**config.mk**
```make
export PLATFORM = asap7
export DESIGN_NAME = fp16_float_adder_flat
export DESIGN_NICKNAME = d
export VERILOG_FILES = /design/src/rtl/fp16_float_adder_pkg.sv /design/src/rtl/fp16_float_adder_if.sv /design/src/rtl/fp16_float_adder_lzc.sv /design/src/rtl/fp16_float_adder.sv /design/src/flat_wrapper.sv
export SDC_FILE = /design/constraint.sdc
export NUM_CORES = 1
export LEC_CHECK = 0
export BUFFER_PORTS_ARGS = -buffer_cell BUFx2_ASAP7_75t_R
export CAP_MARGIN = 20
export CELL_PAD_IN_SITES_DETAIL_PLACEMENT = 2
export CELL_PAD_IN_SITES_GLOBAL_PLACEMENT = 2
export CORE_AREA = 2 2 16.4 20.2
export CORNER = BC
export CTS_BUF_LIST = BUFx2_ASAP7_75t_R BUFx4_ASAP7_75t_R BUFx8_ASAP7_75t_R
export DETAILED_ROUTE_END_ITERATION = 7
export DIE_AREA = 0 0 18.4 22.2
export GPL_TIMING_DRIVEN = 0
export PLACE_DENSITY = 0.94
export SLEW_MARGIN = 20
export SYNTH_ARGS = -nofsm -noshare
export SYNTH_HDL_FRONTEND = slang
export SYNTH_SLANG_ARGS = --single-unit
```
**constraint.sdc**
```tcl
# times in ps, capacitances in fF
create_clock -name clk -period 1330 [get_ports clk]
set_input_delay 199.5 -clock clk [delete_from_list [all_inputs] [get_ports clk]]
set_output_delay 199.5 -clock clk [all_outputs]
set_load 5 [all_outputs]
```
**src/rtl/fp16_float_adder_pkg.sv**
```systemverilog
// fp16_float_adder_pkg: binary16 format constants and field layout shared by the adder.
package fp16_pkg;
  localparam int EXP_W = 5;
  localparam int MAN_W = 10;
  localparam int BIAS = 15;
  localparam int EXP_MAX = 31;
  localparam logic [15:0] QNAN = 16'h7E00;
  localparam logic [15:0] PINF = 16'h7C00;
  localparam logic [15:0] NINF = 16'hFC00;
  typedef struct packed {
    logic sign;
    logic [EXP_W-1:0] exp;
    logic [MAN_W-1:0] frac;
  } fp16_t;
endpackage

```
**src/rtl/fp16_float_adder_if.sv**
```systemverilog
// fp16_float_adder_if: operand and result bundle between the datapath and the adder.
interface fp16_float_adder_if;
  import fp16_pkg::*;
  fp16_t input1;
  fp16_t input2;
  fp16_t result;
  modport master(output input1, output input2, input result);
  modport slave(input input1, input input2, output result);
endinterface

```
**src/rtl/fp16_float_adder_lzc.sv**
```systemverilog
// fp_lzc16: leading-zero count of the 14-bit pre-normalized significand (14 when all zero).
module fp_lzc16 (
  input  logic [13:0] value,
  output logic [3:0]  count
);
  always_comb begin
    count = 4'd14;
    for (int i = 0; i < 14; i++)
      if (value[i]) count = 4'(13 - i);
  end
endmodule

```
**src/rtl/fp16_float_adder.sv**
```systemverilog
// fp16_float_adder: binary16 a+b, round-to-nearest-even with gradual underflow, one register stage.
module fp16_float_adder
  import fp16_pkg::*;
(
  input  logic clk,
  input  logic rst_n,
  fp16_float_adder_if.slave io
);
  fp16_t a, b, big, nxt;
  logic swap, eff_sub, rnd;
  logic a_nan, b_nan, a_inf, b_inf;
  logic [14:0] small_mag;
  logic [4:0] eb, es, diff, lim;
  logic [10:0] mb, ms;
  logic [26:0] shf;
  logic [13:0] al, norm;
  logic [14:0] bx, sum;
  logic [3:0] lz, shl;
  logic [5:0] en, ef;
  logic [11:0] mr;
  logic [9:0] ff;
  assign a = io.input1;
  assign b = io.input2;
  assign a_nan = (&a.exp) && (|a.frac);
  assign b_nan = (&b.exp) && (|b.frac);
  assign a_inf = (&a.exp) && !(|a.frac);
  assign b_inf = (&b.exp) && !(|b.frac);
  assign eff_sub = a.sign ^ b.sign;
  assign swap = b[14:0] > a[14:0];
  assign big = swap ? b : a;
  assign small_mag = swap ? a[14:0] : b[14:0];
  // subnormals share the minimum exponent and have no hidden bit
  assign eb = big.exp == '0 ? 5'd1 : big.exp;
  assign es = small_mag[14:10] == '0 ? 5'd1 : small_mag[14:10];
  assign mb = {big.exp != '0, big.frac};
  assign ms = {small_mag[14:10] != '0, small_mag[9:0]};
  assign diff = eb - es;
  // shifts of 13 or more push every bit into sticky through the wide shifter
  assign shf = {ms, 16'b0} >> diff;
  assign al = {shf[26:14], |shf[13:0]};
  assign bx = {1'b0, mb, 3'b0};
  assign sum = eff_sub ? bx - {1'b0, al} : bx + {1'b0, al};
  fp_lzc16 u_lzc (.value(sum[13:0]), .count(lz));
  assign lim = eb - 5'd1;
  assign shl = {1'b0, lz} > lim ? lim[3:0] : lz;
  assign norm = sum[14] ? {sum[14:2], |sum[1:0]} : sum[13:0] << shl;
  assign en = sum[14] ? {1'b0, eb} + 6'd1 : {1'b0, eb} - {2'b0, shl};
  assign rnd = norm[2] & (norm[1] | norm[0] | norm[3]);
  assign mr = {1'b0, norm[13:3]} + {11'b0, rnd};
  assign ef = mr[11] ? en + 6'd1 : (mr[10] ? en : 6'd0);
  assign ff = mr[11] ? mr[10:1] : mr[9:0];
  always_comb
    nxt = (a_nan || b_nan || (a_inf && b_inf && eff_sub)) ? QNAN :
          a_inf ? a :
          b_inf ? b :
          sum == '0 ? {a.sign & b.sign, 15'b0} :
          ef >= 6'(EXP_MAX) ? (big.sign ? NINF : PINF) :
          {big.sign, ef[4:0], ff};
  always_ff @(posedge clk)
    io.result <= !rst_n ? '0 : nxt;
endmodule

```
**src/flat_wrapper.sv**
```systemverilog
// flat-port wrapper written by rule: the top's interface ports become plain ports
module fp16_float_adder_flat import fp16_pkg::*;
  (clk, rst_n, io_input1, io_input2, io_result);
  fp16_float_adder_if io_i ();
  input  logic clk;
  input  logic rst_n;
  input wire logic [$bits(io_i.input1)-1:0] io_input1;
  input wire logic [$bits(io_i.input2)-1:0] io_input2;
  output wire logic [$bits(io_i.result)-1:0] io_result;
  assign io_i.input1 = io_input1;
  assign io_i.input2 = io_input2;
  assign io_result = io_i.result;
  fp16_float_adder u_core (.clk(clk), .rst_n(rst_n), .io(io_i));
endmodule
```
Word-level counts from Yosys, hierarchy flattened --
Cells that the tools add are included.
Storage, ports and cells: logic and storage cells 76, bits of input ports 34, register bits after elaboration 16, output and inout port bits 16
Operators by class: reduce and logical (&&, ||, !) cells 22, multiplexer cells 31, shift-type cells 2, bitwise gates (word level) 6, $add $sub $neg 8, magnitude comparators 3
Operators by type and width (number):
- $mux W16 | 6
- $mux W4 | 14
- $mux W15 | 3
- $shr A27 B5 Y27 | 1
- $reduce_or A10 Y1 | 2
- $mux W6 | 3
- $add A14 B14 Y15 | 1
- $gt A15 B15 Y1 | 1
- $logic_not A15 Y1 | 1
- $sub A14 B14 Y15 | 1
- $mux W14 | 1
- $reduce_or A14 Y1 | 1
- $shl A14 B4 Y14 | 1
- $add A11 B1 Y12 | 1
- $logic_not A5 Y1 | 2
- $mux W10 | 1
- $mux W5 | 2
- $reduce_and A5 Y1 | 2
- $reduce_bool A5 Y1 | 2
- $add A5 B1 Y6 const B | 1
- $add A6 B1 Y6 const B | 1
- $ge A6 B5 Y1 const B | 1
- $logic_and A1 B1 Y1 | 6
- $sub A5 B4 Y6 | 1
- other kinds (11) | 16

Logic depth before layout (Yosys ltp) --
Gate-level depths: netlist of run 1.
depth after elaboration 39, depth in mapped cells 49, gate-level depth less buffers 44

Modules after synthesis --
From an unflattened synthesis of run 1, not the netlist that was laid out.
Second synthesis, totals: cell total of the unflattened synthesis 1009, area, all modules 112.179 um^2
Modules (own cells, without submodules):
- fp16_float_adder | area an instance 109.831 um^2, seq. area each 4.666 um^2, cells each 982, times used 1
- fp_lzc16 | area an instance 2.347 um^2, seq. area each 0.000 um^2, cells each 27, times used 1

Worst setup path before layout of run 1 --
OpenSTA, ideal clock, no wires.
path kind input -> register, from in io_input2[14], to reg, netlist name u_core.io.result[9], setup slack 127.4 ps, required time 1320.8 ps, library setup time 9.2 ps, data arrival time 1193.4 ps, path buffers 5, cell stages on the path 49, cells stage by stage BUFx3 > XNOR2x2 > AND4x1 > AND4x2 > OAI21x1 > OAI21x1 > BUFx6f > AND2x2 > AOI21x1 > AO211x2 > AO221x1 > BUFx2 > OA211x2 > OA211x2 > OA31x2 > OA211x2 > OR2x2 > AO22x1 > [13 not listed] > AO32x1 > BUFx2 > NOR2x1 > XNOR2x2 > NOR2x1 > INVx1 > FAx1 > INVx1 > FAx1 > INVx1 > FAx1 > INVx1 > XNOR2x2 > XNOR2x2 > OR4x1 > INVx1 > NAND3x2 > AO32x1
Between the ends: cells in the longest elaborated chain, start to end 39, elaborated cells between the ends (all ways) 60, classes of those cells add/sub: 8; order compare: 3; shift: 2; mux: 30; bitwise: 3; reduce/logical: 14
RTL lines:
- from (decl) | line flat_wrapper.sv:8 | input wire logic [$bits(io_i.input2)-1:0] io_input2;
- $gt A15 B15 Y1 | line fp16_float_adder.sv:29 | assign swap = b[14:0] > a[14:0];
- $mux W16 or $mux W15 (tied branches) | line fp16_float_adder.sv:30, fp16_float_adder.sv:31
- $logic_not A5 Y1, on equally long branches | line fp16_float_adder.sv:33, fp16_float_adder.sv:34
- $mux W5, on equally long branches | line fp16_float_adder.sv:33, fp16_float_adder.sv:34
- $sub A5 B5 Y5 | line fp16_float_adder.sv:37 | assign diff = eb - es;
- $shr A27 B5 Y27 | line fp16_float_adder.sv:39 | assign shf = {ms, 16'b0} >> diff;
- $reduce_or A14 Y1 | line fp16_float_adder.sv:40 | assign al = {shf[26:14], |shf[13:0]};
- $add A14 B14 Y15 or $sub A14 B14 Y15 (tied branches) | line fp16_float_adder.sv:42 | assign sum = eff_sub ? bx - {1'b0, al} : bx + {1'b0, al};
- [22 not listed]
- $add A11 B1 Y12 | line fp16_float_adder.sv:49 | assign mr = {1'b0, norm[13:3]} + {11'b0, rnd};
- $mux W6 (2 in series) | line fp16_float_adder.sv:50 | assign ef = mr[11] ? en + 6'd1 : (mr[10] ? en : 6'd0);
- $ge A6 B5 Y1 | line fp16_float_adder.sv:57 | ef >= 6'(EXP_MAX) ? (big.sign ? NINF : PINF) :
- $mux W16 | line fp16_float_adder.sv:57
- $mux W16 | line fp16_float_adder.sv:56 | sum == '0 ? {a.sign & b.sign, 15'b0} :
- $mux W16 | line fp16_float_adder.sv:55 | b_inf ? b :
- $mux W16 | line fp16_float_adder.sv:54 | a_inf ? a :
- $mux W15 (*) | line fp16_float_adder.sv:53 | nxt = (a_nan || b_nan || (a_inf && b_inf && eff_sub)) ? QNAN :
Every way passes the cells marked *; elsewhere a longest branch is shown, timed or not. A chain may end at the register's enable or synchronous reset.

Worst setup path after layout of run 1 --
from in io_input1[11], to reg, netlist name u_core.io.result[9]
Between the ends: cells in the longest elaborated chain, start to end 39, elaborated cells between the ends (all ways) 60, classes of those cells add/sub: 8; order compare: 3; shift: 2; mux: 30; bitwise: 3; reduce/logical: 14
RTL lines:
- from (decl) | line flat_wrapper.sv:7 | input wire logic [$bits(io_i.input1)-1:0] io_input1;
- $gt A15 B15 Y1 | line fp16_float_adder.sv:29
- $mux W16 or $mux W15 (tied branches) | line fp16_float_adder.sv:30, fp16_float_adder.sv:31
- $logic_not A5 Y1, on equally long branches | line fp16_float_adder.sv:33, fp16_float_adder.sv:34
- $mux W5, on equally long branches | line fp16_float_adder.sv:33, fp16_float_adder.sv:34
- $sub A5 B5 Y5 | line fp16_float_adder.sv:37
- $shr A27 B5 Y27 | line fp16_float_adder.sv:39
- $reduce_or A14 Y1 | line fp16_float_adder.sv:40
- $add A14 B14 Y15 or $sub A14 B14 Y15 (tied branches) | line fp16_float_adder.sv:42
- [22 not listed]
- $add A11 B1 Y12 | line fp16_float_adder.sv:49
- $mux W6 (2 in series) | line fp16_float_adder.sv:50
- $ge A6 B5 Y1 | line fp16_float_adder.sv:57
- $mux W16 | line fp16_float_adder.sv:57
- $mux W16 | line fp16_float_adder.sv:56
- $mux W16 | line fp16_float_adder.sv:55
- $mux W16 | line fp16_float_adder.sv:54
- $mux W15 (*) | line fp16_float_adder.sv:53
Marked as above.

==> results of run 1 <==
-- report_power, final --
part           switching [mW]  leakage [nW]  total [mW]  internal, mW
logic                   0.353          69.1       0.646         0.293
clock network         0.00609         0.381      0.0149       0.00877
registers             0.00180          2.56      0.0340        0.0322
total                   0.361          72.0       0.695         0.334
-- cells by family after synthesis --
group | synth area share
AOI/OAI and AO/OA | 0.397
xor gates and xnor gates | 0.0824
adders and majority gates | 0.0300
buffers and inverters | 0.0711
DFF | 0.0459
and+or+nand+nor | 0.374
-- routing by layer --
layer | vias up | global-route usage | share of wire
M1 | 3585 | - | -
M2 | 5325 | 0.163 | 0.32
M3 | 482 | 0.241 | 0.59
M4 | 69 | 0.0122 | 0.059
M5 | 0 | 0.0159 | 0.026
M6 | 0 | 0 | 0
M7 | - | 0 | 0
-- cells in the final DEF, fill, tap and decap left out, drive strengths merged, types with 3 or more instances in the layout --
cell / instances
AND2: 77
AND3: 93
AND4: 26
AND5: 10
AO21: 100
AO211: 6
AO22: 15
AO221: 20
AO31: 4
AO32: 16
AOI21: 26
AOI211: 14
AOI22: 7
AOI221: 12
BUF: 95
DFFHQN: 16
FA: 4
INV: 71
MAJ: 17
NAND2: 60
NAND3: 12
NOR2: 32
NOR3: 7
OA21: 37
OA211: 29
OA22: 6
OA31: 10
OAI21: 13
OAI22: 3
OR2: 20
OR3: 45
OR4: 13
OR5: 4
XNOR2: 36
XOR2: 16
-- area by class of cell --
type                       count  share of cell area
multi-input combinational    797               0.823
clock buffer                   4             0.00441
buffer                        48              0.0377
timing repair buffer          43              0.0288
tap                          132              0.0353
inverter                      71              0.0285
sequential                    16              0.0428
-- worst min-delay path by stage --
stage          start                               to  slack, ps  depth (start not counted)
2_1_floorplan  rst_n  u_core.io.result[10]$_SDFF_PN0_        200                          1
3_3_place_gp   rst_n  u_core.io.result[14]$_SDFF_PN0_        221                          2
3_5_place_dp   rst_n  u_core.io.result[14]$_SDFF_PN0_        221                          2
4_1_cts        rst_n  u_core.io.result[14]$_SDFF_PN0_        179                          2
5_1_grt        rst_n  u_core.io.result[14]$_SDFF_PN0_        179                          2
6_report       rst_n  u_core.io.result[14]$_SDFF_PN0_        180                          2
-- per-stage QoR --
stage / hold WS (ps) / total power [mW] / setup WS (ps)
after floorplan: 200 / 0.593 / 127
after global placement: 221 / 0.660 / 30.9
after detailed placement: 221 / 0.674 / 11.5
after CTS: 179 / 0.691 / 55.4
after global routing: 179 / 0.715 / 21.2
final: 180 / 0.695 / 48.6
==> flow_summary.json, run 1 <==
{
  "timing_max_transition_violations_final": 0,
  "m3RoutedLength_um": 1910,
  "detailedRoute.firstPassIterationCount": 4,
  "max_slew_margin": 0.711,
  "timing.final.setup_violations": 0,
  "placed_cells_incl_taps": 1107,
  "top_regs": "u_core.io.result: 16 flops",
  "wl_per_cell_um": 2.91,
  "m2_length_um": 1050,
  "netlist_instances": 932,
  "drt_drc_violations_left": 0,
  "synth_common_cells": "AO21x1, AND3x1, AND2x2",
  "post_synthesis_cell_type_count": 51,
  "flip_flop_count_of_the_largest_register_all_copies_and_words_added": 16,
  "chipHeight_um": 22.2,
  "grt_first_pass_wirelength_um": 4930,
  "regArea_um2": 4.67,
  "critPathBufInv": 11,
  "drive_gt1_frac": 0.380,
  "post_cts.repair.setup_buffers": 0,
  "synthesis.yosys.warnings": 1,
  "power_leakage_nw": 72.0,
  "synth_seq_cells": 16,
  "run_status": "completed",
  "design.final.nets": 1018,
  "ir_worst_vdd_mv": 1.39,
  "cts_buffer_depth": 2,
  "yosysMostFrequentCell": "AO21x1",
  "tns_ps": 0,
  "final_core_util": 0.428,
  "grt.total_usage": 0.0916,
  "critical_path_arrival_ps": 1319,
  "cp-endpoint": "u_core.io.result[9]$_SDFF_PN0_",
  "full_die_area_um2": 408,
  "residual_overflow_from_global_routing": 0,
  "power_density_nw_per_um2": 6370,
  "synthesis.area_um2": 102,
  "io-pin-count": 50,
  "synth-main-ff-cell": "DFFHQNx1",
  "clock_tree_from_tritoncts": "built",
  "worstPathRequired_ps": 1367,
  "core_area_um2": 255,
  "buffer_ports.inserted": 43,
  "max_clock_freq_mhz": 780,
  "viasPerCell": 8.52,
  "worstHoldPathType": "in2reg",
  "synth_sequential_area_ratio": 0.0459,
  "path_delay_family": "compound AO/OA/AOI/OAI gates",
  "largest_net_degree_at_the_start_of_global_routing": 11,
  "synth_area_leader_cell": "AO21x1",
  "cts.clk_slew.worst_paths_ps": 16,
  "h-tree-depth": 1,
  "n_fill_cell": 1717,
  "setup.worst_path.class": "in2reg",
  "gpl.final_weighted_congestion": 0.603,
  "postCtsHoldBufs": 0,
  "worstSetupStartpoint": "io_input1[11]",
  "total_vias_in_the_final_route": 9461,
  "multi_input_area_um2": 89.7,
  "placed_area_um2": 109,
  "register_ranked_first_by_flip_flop_count": "u_core.io.result",
  "dp.final_hpwl_um": 2790,
  "setup.worst_path.end_class": "register",
  "setup.worst_path.start_class": "primary input",
  "antenna-diode-count": 0,
  "dieWidth_um": 18.4,
  "final_cell_area_um2": 109,
  "grt_pass1_vias": 9251,
  "grt_setup_unrepaired": "false",
  "numCtsBuffers": 3,
  "cts_resized": 0,
  "synth_area_per_cell_um2": 0.109,
  "flow.area_growth_from_synthesis_pct": 7.35,
  "floorplan.initialDensity": 0.398,
  "synth.net_count": 970,
  "critical_path.max_fanout": 10,
  "asyncSetResetFlopFracSynth": 0,
  "dr_wl_m4_um": 191,
  "critPathMaxStageDelay_ps": 36,
  "timing.critical_path.mode_cell": "INVx1",
  "worst_path_max_delay_cell": "XNOR2x2",
  "postRouteAntennaNets": 0,
  "finish.cell_count_without_fillers": 1111,
  "std_cell_rows": 66,
  "initialDrtViolationCount": 216,
  "cts_num_sinks": 16,
  "clock_tree.root_cell": "BUFx4",
  "netlist.area_leader.share": 0.0835,
  "cap_viol_max_count": 0,
  "critical_path_depth": 49,
  "timing_worst_slew_pin_value_ps": 92.5,
  "fin_crit_sh": 0.963,
  "drt-total-wl_um": 3230,
  "min_period_ps": 1281,
  "hold_viol_final": 0,
  "synth.area.top_cells": "AO21x1, AND3x1, AND2x2"
}
No activity file was read; power rests on OpenSTA's default activity.
==> run 2: changes to the inputs <==
==> constraint.sdc (replaced) <==
# times in ps, capacitances in fF
create_clock -name clk -period 1330 [get_ports clk]
set_input_delay 0 -clock clk [delete_from_list [all_inputs] [get_ports clk]]
set_output_delay 0 -clock clk [all_outputs]
set_load 5 [all_outputs]
==> run 2 against run 1 <==
Setup slack gained 200 ps. Utilization rose by 0.11 points. Routed wire length is 0.96% higher. Highest routed layer unchanged. Critical path depth is the same.
==> flow_summary.json, run 2 (same netlist as run 1, synthesis figures left out) <==
{
  "run_status": "completed",
  "drt-total-wl_um": 3260,
  "final_cell_area_um2": 109,
  "timing.final.setup_violations": 0,
  "std_cell_rows": 66,
  "hold_ws_ps": 1.32,
  "clock_tree_from_tritoncts": "built",
  "timing_worst_slew_pin_value_ps": 94.3,
  "buffer_ports.inserted": 43,
  "n_fill_cell": 1716,
  "max_slew_margin": 0.705,
  "final_common_cell": "AO21x1",
  "grt.total_usage": 0.0924,
  "dp.final_hpwl_um": 2790,
  "largest_net_degree_at_the_start_of_global_routing": 11,
  "ir_worst_vdd_mv": 1.40,
  "critical_path.max_fanout": 10,
  "cap_viol_max_count": 0,
  "residual_overflow_from_global_routing": 0,
  "numCtsBuffers": 3,
  "antenna-diode-count": 0,
  "tns_ps": 0,
  "drt_drc_violations_left": 0,
  "placed_area_um2": 109,
  "cts_resized": 0,
  "drive_gt1_frac": 0.383,
  "total_power_mw": 0.695,
  "viasPerCell": 8.49,
  "initialDrtViolationCount": 188,
  "post_cts.repair.setup_buffers": 0,
  "detailedRoute.firstPassIterationCount": 4,
  "gpl.final_weighted_congestion": 0.603,
  "layout.cells.most_common_list": "AO21x1, AND3x1, BUFx2, AND2x2, INVx1",
  "floorplan.initialDensity": 0.398,
  "wl_per_cell_um": 2.92,
  "critical_path_arrival_ps": 1123,
  "final_worst_slack_ps": 245,
  "cts_num_sinks": 16,
  "cts_buffer_depth": 2,
  "full_die_area_um2": 408,
  "m3RoutedLength_um": 1940,
  "max_clock_freq_mhz": 922,
  "postRouteAntennaNets": 0,
  "register_ranked_first_by_flip_flop_count": "u_core.io.result",
  "cts.clk_slew.worst_paths_ps": 16,
  "dieWidth_um": 18.4,
  "min_period_ps": 1085,
  "setup.worst_path.end_class": "register",
  "m2_length_um": 1050,
  "total_vias_in_the_final_route": 9469,
  "grt_first_pass_wirelength_um": 4970,
  "chipHeight_um": 22.2,
  "power_leakage_nw": 72.2,
  "postCtsHoldBufs": 4,
  "critPathMaxStageDelay_ps": 36,
  "hold_viol_final": 0,
  "flip_flop_count_of_the_largest_register_all_copies_and_words_added": 16,
  "core_area_um2": 255,
  "setup.worst_path.class": "in2reg",
  "fin_crit_sh": 0.816,
  "clock_tree.root_cell": "BUFx4",
  "h-tree-depth": 1,
  "io-pin-count": 50,
  "dr_wl_m4_um": 197,
  "grt_pass1_vias": 9289,
  "worstPathRequired_ps": 1367,
  "worst_path_max_delay_cell": "XNOR2x2",
  "top_regs": "u_core.io.result: 16 flops",
  "setup.worst_path.start_class": "primary input",
  "power_density_nw_per_um2": 6360,
  "design.final.nets": 1022,
  "grt_setup_unrepaired": "false",
  "timing.critical_path.mode_cell": "INVx1",
  "worstHoldPathType": "in2reg",
  "timing_max_transition_violations_final": 0,
  "pre_cts_setup_slack_ps": 211,
  "flow.area_growth_from_synthesis_pct": 7.64
}
-- run 2: cell types whose count changed in the layout (fill, tap and decap cells not counted) --
cell   before  now
BUFx2      77   81
-- run 2: through the flow --
stage               utilization  instances
finish                    0.429       1115
global route              0.429       1115
CTS                       0.429       1115
detailed placement        0.426       1107
global placement          0.426       1107
floorplan                     -        932
-- run 2: per-layer routing --
layer  global-route usage  vias to the layer above  part of all wire
M4                 0.0121                       64             0.060
M6                      0                        0                 0
M7                      0                        -                 0
M5                 0.0135                        0             0.023
M2                  0.164                     5333              0.32
M1                      -                     3594                 -
M3                  0.245                      478              0.59
-- run 2: worst paths after layout --
| check | startpoint | to | slack [ps] | depth (start not counted) |
|---|---|---|---|---|
| max | io_input1[11] | u_core.io.result[9]$_SDFF_PN0_ | 245 | 49 |
| min | rst_n | u_core.io.result[13]$_SDFF_PN0_ | 1 | 4 |
-- run 2: cell type report --
class / count / area (um^2) / area share
Clock buffer: 4 / 0.481 / 0.00440
Tap cell: 132 / 3.85 / 0.0352
Timing Repair Buffer: 47 / 3.43 / 0.0313
Inverter: 71 / 3.11 / 0.0284
Buffer: 48 / 4.11 / 0.0376
Multi-Input combinational cell: 797 / 89.7 / 0.820
Sequential cell: 16 / 4.67 / 0.0427
-- run 2: power by group --
group | switching [mW] | internal (mW)
Clock | 0.00613 | 0.00877
Sequential | 0.00182 | 0.0322
Combinational | 0.353 | 0.294
Total | 0.361 | 0.334
-- run 2: worst max-delay path: cells and delay by family --
family	cells	cell delay [ps]
adder cells (fa/ha/maj)	7	149
AO/OA/AOI/OAI	16	391
AND/OR/NAND/NOR	10	222
XOR/XNOR	5	143
buffers and inverters	11	198
==> run 3: changes to the inputs <==
==> constraint.sdc (replaced) <==
# times in ps, capacitances in fF
create_clock -name clk -period 1110 [get_ports clk]
set_input_delay 0 -clock clk [delete_from_list [all_inputs] [get_ports clk]]
set_output_delay 0 -clock clk [all_outputs]
set_load 5 [all_outputs]
==> run 3 against run 2 <==
Utilization is essentially flat. Sequential cell count unchanged. Clock power is 20% higher. Critical endpoint unchanged. Sequential power up 20%. Cell area about the same. Non-clock buffer count unchanged. Setup slack lost 220 ps. Die area is the same. Cell count unchanged. Largest power group unchanged. Via count is 0.21% higher.
==> flow_summary.json, run 3 (same netlist as run 1, synthesis figures left out) <==
{
  "seqPwrFrac": 0.049,
  "hold_ws_ps": 1.25,
  "grt_first_pass_wirelength_um": 4970,
  "finish.cell_count_without_fillers": 1115,
  "io-pin-count": 50,
  "std_cell_rows": 66,
  "dr_wl_m4_um": 180,
  "clock_tree.root_cell": "BUFx4",
  "initialDrtViolationCount": 195,
  "gpl.final_weighted_congestion": 0.603,
  "timing_max_transition_violations_final": 0,
  "design.final.nets": 1022,
  "worstPathRequired_ps": 1147,
  "clock_tree_from_tritoncts": "built",
  "final_core_util": 0.429,
  "critPathMaxStageDelay_ps": 35,
  "ir_worst_vdd_mv": 1.69,
  "worstSetupStartpoint": "io_input2[11]",
  "total_vias_in_the_final_route": 9489,
  "power_frac_comb": 0.930,
  "power_density_nw_per_um2": 7640,
  "critPathBufInv": 11,
  "p_int_mw": 0.401,
  "power_leakage_nw": 72.2,
  "top_regs": "u_core.io.result: 16 flops",
  "setup.worst_path.class": "in2reg",
  "cts_buffer_depth": 2,
  "dp.final_hpwl_um": 2790,
  "register_ranked_first_by_flip_flop_count": "u_core.io.result",
  "flip_flop_count_of_the_largest_register_all_copies_and_words_added": 16,
  "tns_ps": 0,
  "final_common_cell": "AO21x1",
  "drt-total-wl_um": 3270,
  "viasPerCell": 8.51,
  "dieWidth_um": 18.4,
  "critical_path.max_fanout": 10,
  "drive_gt1_frac": 0.384,
  "full_die_area_um2": 408,
  "timing_worst_slew_pin_value_ps": 94.0,
  "n_fill_cell": 1719,
  "grt.total_usage": 0.0924,
  "setup.worst_path.start_class": "primary input",
  "cts_num_sinks": 16,
  "run_status": "completed",
  "final_worst_slack_ps": 28.2,
  "h-tree-depth": 1,
  "power_switching_mw": 0.435,
  "detailedRoute.firstPassIterationCount": 4,
  "numCtsBuffers": 3,
  "setup.worst_path.end_class": "register",
  "floorplan.initialDensity": 0.398,
  "cap_viol_max_count": 0,
  "hold_viol_final": 0,
  "drt_drc_violations_left": 0,
  "chipHeight_um": 22.2,
  "largest_net_degree_at_the_start_of_global_routing": 11,
  "grt_pass1_vias": 9289,
  "critical_path_arrival_ps": 1119,
  "cts.clk_slew.worst_paths_ps": 16,
  "power.share.clock": 0.021,
  "max_slew_margin": 0.706,
  "max_clock_freq_mhz": 924,
  "antenna-diode-count": 0,
  "layout.cells.most_common_list": "AO21x1, AND3x1, BUFx2, AND2x2, INVx1",
  "worstHoldPathType": "in2reg",
  "min-delay-start": "rst_n",
  "pre_cts_setup_slack_ps": -9.01,
  "path_delay_family": "compound AO/OA/AOI/OAI gates",
  "m2_length_um": 1070,
  "flow.area_growth_from_synthesis_pct": 7.69,
  "grt_setup_unrepaired": "false",
  "m3RoutedLength_um": 1950,
  "placed_cells_incl_taps": 1107,
  "core_area_um2": 255,
  "residual_overflow_from_global_routing": 0,
  "timing.critical_path.mode_cell": "INVx1",
  "worst_path_max_delay_cell": "XNOR2x2",
  "fin_crit_sh": 0.975,
  "wl_per_cell_um": 2.93,
  "timing.final.setup_violations": 0,
  "postRouteAntennaNets": 0,
  "switching_share": 0.520,
  "buffer_ports.inserted": 43,
  "min_period_ps": 1082
}
==> run 3: changes by cell type in the layout (fill, tap and decap cells not counted) <==
cell,previous run,this run
NOR2x2,0,1
NOR2x1,32,31
==> run 3: tightest hold or removal path, stage by stage <==
cell and delay, ps:
BUFx2 11, BUFx2 16, OA21x2 14, OA21x2 11
==> run 3: path summary, 6_finish.rpt <==
path | depth (start not counted) | endpoint | slack, ps
hold / removal | 4 | u_core.io.result[13]$_SDFF_PN0_ | 1
setup / recovery | 49 | u_core.io.result[9]$_SDFF_PN0_ | 28
==> run 3: layout make-up <==
type	count	area [um^2]	area share
multi-input cells	797	89.7	0.820
flip-flops and latches	16	4.67	0.0427
plain buffers	48	4.11	0.0376
well taps	132	3.85	0.0352
repair buffers	47	3.43	0.0313
inverters	71	3.11	0.0284
clock buffers	4	0.481	0.00440
==> run 3: metrics by stage <==
step,power [mW],cell area (um^2)
6_report,0.836,109
5_1_grt,0.859,109
4_1_cts,0.828,109
3_5_place_dp,0.808,109
3_3_place_gp,0.791,109
2_1_floorplan,0.711,102
==> run 3: power groups by stage <==
stage	combinational [mW]	sequential (mW)	clock [mW]
final	0.777	0.0408	0.0179
after global routing	0.799	0.0412	0.0185
after CTS	0.769	0.0409	0.0179
after detailed placement	0.766	0.0417	0
after global placement	0.750	0.0414	0
after floorplan	0.670	0.0413	0
==> run 3: per-layer routing <==
layer	vias to the layer above	part of all wire	global-route usage
M1	3593	-	-
M2	5349	0.33	0.164
M3	480	0.60	0.245
M4	67	0.055	0.0121
M5	0	0.021	0.0135
M6	0	0	0
M7	-	0	0
==> run 3: what timing repair did <==
item,4_1_cts,5_1_grt
hold endpoints to repair,7,0
resized for setup,0,1
hold buffers,4,0
setup buffers,0,0
endpoints found under the setup margin,0,8
